==> config.mk <==
export PLATFORM = asap7
export DESIGN_NAME = window_stream
export DESIGN_NICKNAME = d
export VERILOG_FILES = /design/src/rtl/window_stream.sv
export SDC_FILE = /design/constraint.sdc
export NUM_CORES = 1
export LEC_CHECK = 0
export ABC_AREA = 1
export BUFFER_PORTS_ARGS = -buffer_cell BUFx2_ASAP7_75t_R
export CAP_MARGIN = 30
export CORE_MARGIN = 1.5
export CORE_UTILIZATION = 30
export CORNER = WC
export DETAILED_ROUTE_END_ITERATION = 8
export PLACE_DENSITY = 0.61
export SLEW_MARGIN = 20
export SYNTH_ARGS = -nofsm -noshare
export SYNTH_HDL_FRONTEND = slang
export SYNTH_SLANG_ARGS = --single-unit
==> constraint.sdc <==
# times in ps, capacitances in fF
create_clock -name clk -period 380 [get_ports clk]
set_input_delay 19 -clock clk [delete_from_list [all_inputs] [get_ports clk]]
set_output_delay 19 -clock clk [all_outputs]
set_load 0.5 [all_outputs]
==> src/rtl/window_stream.sv <==
// Captures one BUF_DIM x BUF_DIM tile and streams every WIN_DIM x WIN_DIM window at STRIDE
// in raster order. Optional zero padding around the tile is enabled by defining PAD_WINDOW_EN.
module window_stream #(
    parameter int unsigned PIX_W   = 8,
    parameter int unsigned BUF_DIM = 4,
    parameter int unsigned WIN_DIM = 3,
    parameter int unsigned STRIDE  = 1,
`ifdef PAD_WINDOW_EN
    localparam int unsigned PAD    = (WIN_DIM - 1) / 2,
`else
    localparam int unsigned PAD    = 0,
`endif
    localparam int unsigned NPOS   = (BUF_DIM + 2 * PAD - WIN_DIM) / STRIDE + 1,
    localparam int unsigned POS_W  = $clog2(NPOS) + 1,
    localparam int unsigned TILE_W = BUF_DIM * BUF_DIM * PIX_W,
    localparam int unsigned WIN_W  = WIN_DIM * WIN_DIM * PIX_W
) (
    input  logic              clk,
    input  logic              rst,
    input  logic              in_valid,
    output logic              in_ready,
    input  logic [TILE_W-1:0] in_tile,
    output logic              out_valid,
    input  logic              out_ready,
    output logic [WIN_W-1:0]  out_window,
    output logic [POS_W-1:0]  out_row,
    output logic [POS_W-1:0]  out_col,
    output logic              out_last,
    input  logic              abort
);

    localparam int unsigned BI_W = (BUF_DIM > 1) ? $clog2(BUF_DIM) : 1;
    localparam logic [POS_W-1:0] LAST_POS = POS_W'(NPOS - 1);

    typedef enum logic [0:0] {StIdle, StStream} state_e;

    state_e            state_q, state_d;
    logic [TILE_W-1:0] tile_q;
    logic [POS_W-1:0]  row_q, row_d;
    logic [POS_W-1:0]  col_q, col_d;
    logic              tile_load;
    logic              last_pos;

    logic [PIX_W-1:0]  pix [BUF_DIM][BUF_DIM];
    logic [WIN_W-1:0]  win;

    // State register
    always_ff @(posedge clk) begin
        if (rst) begin
            state_q <= StIdle;
            tile_q  <= '0;
            row_q   <= '0;
            col_q   <= '0;
        end else begin
            state_q <= state_d;
            row_q   <= row_d;
            col_q   <= col_d;
            if (tile_load) begin
                tile_q <= in_tile;
            end
        end
    end

    assign last_pos = (row_q == LAST_POS) && (col_q == LAST_POS);

    // Next-state logic; abort wins over any handshake in the same cycle
    always_comb begin
        state_d   = state_q;
        row_d     = row_q;
        col_d     = col_q;
        tile_load = 1'b0;
        unique case (state_q)
            StIdle: begin
                if (in_valid && !abort) begin
                    state_d   = StStream;
                    row_d     = '0;
                    col_d     = '0;
                    tile_load = 1'b1;
                end
            end
            StStream: begin
                if (abort) begin
                    state_d = StIdle;
                    row_d   = '0;
                    col_d   = '0;
                end else if (out_ready) begin
                    if (last_pos) begin
                        state_d = StIdle;
                        row_d   = '0;
                        col_d   = '0;
                    end else if (col_q == LAST_POS) begin
                        col_d = '0;
                        row_d = row_q + POS_W'(1);
                    end else begin
                        col_d = col_q + POS_W'(1);
                    end
                end
            end
            default: begin
                state_d = StIdle;
            end
        endcase
    end

    always_comb begin
        for (int r = 0; r < int'(BUF_DIM); r++) begin
            for (int c = 0; c < int'(BUF_DIM); c++) begin
                pix[r][c] = tile_q[(r * BUF_DIM + c) * PIX_W +: PIX_W];
            end
        end
    end

    // Window mux over the registered tile; padded positions outside the tile read as zero
    always_comb begin
        win = '0;
        for (int r = 0; r < int'(WIN_DIM); r++) begin
            for (int c = 0; c < int'(WIN_DIM); c++) begin
                int tr;
                int tc;
                tr = int'(row_q) * int'(STRIDE) + r - int'(PAD);
                tc = int'(col_q) * int'(STRIDE) + c - int'(PAD);
`ifdef PAD_WINDOW_EN
                if (tr >= 0 && tr < int'(BUF_DIM) && tc >= 0 && tc < int'(BUF_DIM)) begin
                    win[(r * WIN_DIM + c) * PIX_W +: PIX_W] = pix[BI_W'(tr)][BI_W'(tc)];
                end
`else
                win[(r * WIN_DIM + c) * PIX_W +: PIX_W] = pix[BI_W'(tr)][BI_W'(tc)];
`endif
            end
        end
    end

    // Outputs; everything reads zero while rst is held, even before the registers clear
    always_comb begin
        in_ready   = !rst && (state_q == StIdle);
        out_valid  = !rst && (state_q == StStream);
        out_last   = out_valid && last_pos;
        out_window = out_valid ? win : '0;
        out_row    = out_valid ? row_q : '0;
        out_col    = out_valid ? col_q : '0;
    end

endmodule

==> impl_results.md <==
- First-pass GRT wire length: 9020 µm
- Failing checks: setup timing
- Commonest cells in the netlist: OAI21x1 (280), NOR2x1 (227), AOI21x1 (218)
- Cell area after synthesis: 179 µm²
- Final Cycle Share: 151%
- Clock slew at reported path FFs: 20 ps
- Post-DR wirelength/cell: 2.89 µm
- Top cells by area, synth: DFFHQNx1 (22%), OAI21x1 (18%), AOI21x1 (14%)
- Fmax: 1.74 GHz
- Horiz. Die Dim: 27.4 µm
- Number of DRC markers in iteration 0: 251
- Critical Path RT: 361 ps
- Initial Util: 30.2%
- CP endpoint kind: primary output
- Worst-Margin Slew: 143 ps
- Vias in the first global route: 14900
- FILL cells: 2959
- # setup viols final: 79
- Leakage: 3470 nW
- Max Slew Vio Count: 0
- Global route overflow: 0
- FF/Latch Area: 38.9 µm²
- Die Span Y: 27.4 µm
- GPL Wtd Cong: 0.631
- Clock Skew: 10.1 ps
- Synthesized flop and latch total: 133
- DRC viols: 0
- Post-Syn Nets: 1644
- Die footprint: 753 µm²
- # diodes: 0
- Worst stage delay on the critical path: 117 ps
- Setup WS post-layout: -193 ps
- Crit-path cells: BUFx6f > INVx8 > NOR2x2 > INVx5 > BUFx3 > OAI21x1 > AOI21x1 > OAI21x1 > NAND2x1 > BUFx3
- Post-synth ARST share: 0%
- CTS Buf Count: 17
- Clock tree buffer depth: 2
- Crit Path Max Fanout: 7
- Fin crit period: 573 ps
- GRT Total Usage: 9.86%
- Seq/Total Area, Yosys: 21.6%
- Worst min path class: in2reg
- Area delta synth->final: 36.7%
- Max-cap violations: 0
- Top-count cell post-synth: OAI21x1
- Worst-skew pair later-pin latency: 119 ps
- Clock tree from TritonCTS: done
- Element type at the critical path start: flop
- Pwr dens: 5600 nW/µm²
- Number of port buffers: 211
- Nets: 2190
- RSZ-0062 raised after global routing: yes
- TritonCTS Sinks: 133
- CP Class: reg2out
- Max stage delay cell, worst path: DFFHQNx3
- Row count: 90
- Synth top area share: 21.6%
- Yosys cell types: 29
- Final hold slack: 3.96 ps
- Core Footprint: 593 µm²
- Pin count of the biggest net entering global routing: 59
- Drt via density: 7.49
- Detailed-route via count: 16900
- First drt pass iteration count: 3
- H-tree levels: 4
- I/O pin count: 212
- Status: finished with violations
- Mapped Cells: 1511
- Synth warnings: 1
- Util after Layout: 41.3%
- Area of the multi-input gates: 123 µm²
- Worst vdd ir: 0.00244 V
- Post-route setup TNS: -13123 ps
- DP HPWL: 5080 µm
- Final WL: 6500 µm
- Post-Syn Area per Cell: 0.119 µm²
- Worst Path Arrival: 554 ps
- Root Buffer Master: BUFx8
- Post-synth top area cell: DFFHQNx1
- Prevailing post-synth register cell: DFFHQNx1
- Share of layout cells above drive strength 1: 49.5%
- Antenna viol nets, final: 0
- Slew headroom: 55.2%
- Fin. Hold Viols: 0
- Pre-CTS WS: -69.5 ps
[report_power, final]
group / switching [mW] / internal [mW] / total (mW)
Sequential: 0.0392 / 0.360 / 0.399
Clock: 0.169 / 0.346 / 0.515
Combinational: 0.246 / 0.209 / 0.457
Total: 0.454 / 0.914 / 1.37
[critical path, delay by kind of cell, from the launching register on]
| family | cells | cell delay [ps] |
|---|---|---|
| buf+inv | 5 | 162 |
| flops | 1 | 117 |
| compound gates | 3 | 85 |
| simple gates | 2 | 67 |
[cell usage in the layout, fill, tap and decap left out, types with 2 or more instances in the layout]
cell type,instances
INVx5,4
NOR3x1,31
OAI21x1,280
OA21x2,66
BUFx3,40
INVx4,2
DFFHQNx1,130
BUFx16f,17
INVx3,3
BUFx6f,51
INVx1,36
BUFx10,2
AOI22x1,20
AND2x4,4
INVx2,2
BUFx24,4
INVx6,4
DFFHQNx3,3
AND2x2,6
INVx8,3
NOR2x1,177
BUFx4f,10
NOR2x2,53
AOI21x1,218
NAND2x1,152
OA211x2,97
BUFx12f,37
BUFx5,4
NAND2x2,3
BUFx2,603
[metrics by stage]
step           std cells  total power, mW  area (µm²)
2_1_floorplan       1511            0.687         179
3_3_place_gp        1788            0.746         193
3_5_place_dp        1788            0.748         193
4_1_cts             2158             1.33         233
5_1_grt             2250             1.40         245
6_report            2250             1.37         245
[sequential cells by signal (all words and copies together) (netlist names)]
name	cells
state_q	1
row_q	2
col_q	2
tile_q	128
[what timing repair did]
| action | CTS | global route |
|---|---|---|
| cloned | 7 | 18 |
| hold buffers | 317 | 63 |
| setup buffers | 14 | 12 |
| hold endpoints to repair | 132 | 63 |
| resized for setup | 124 | 121 |
| setup endpoints to repair | 79 | 174 |
| pin swaps | 67 | 86 |
[cell families (layout without fill, tap and decap cells)]
| family | after synthesis | count (layout) | share of synthesized area [%] |
|---|---|---|---|
| AND/OR/NAND/NOR | 430 | 430 | 22.5 |
| XOR/XNOR | 1 | 1 | 0.0895 |
| flip-flops | 133 | 133 | 21.6 |
| buffers and inverters | 266 | 825 | 11.6 |
| AO/OA/AOI/OAI | 681 | 681 | 44.1 |
[final timing paths]
| check | start | endpoint | slack (ps) | cells after the start |
|---|---|---|---|---|
| max reg2reg | row_q[1] | row_q[1] | -11 | 9 |
| max | row_q[0] | out_window[25] | -193 | 10 |
| min | in_tile[11] | tile_q[11] | 4 | 4 |
| min reg2reg | col_q[1] | col_q[1] | 136 | 2 |
[area by class of cell]
type / instances / share of cell area [%]
Clock buffer: 24 / 3.06
Clock inverter: 8 / 0.411
Inverter: 45 / 1.04
Multi-Input combinational cell: 1112 / 50.2
Sequential cell: 133 / 15.9
Tap cell: 180 / 2.14
Timing Repair Buffer: 745 / 27.2
Timing Repair inverter: 3 / 0.143
[layer usage]
layer | GRT usage (%) | vias to the layer above | wire, µm | part of all wire, %
M7 | 0 | - | 0 | 0
M6 | 0 | 0 | 0 | 0
M5 | 2.51 | 0 | 197 | 3.0
M4 | 4.91 | 179 | 848 | 13
M3 | 18.5 | 1246 | 3010 | 46
M2 | 22.4 | 9235 | 2450 | 38
M1 | - | 6202 | - | -
No activity file was read; power rests on OpenSTA's default activity.
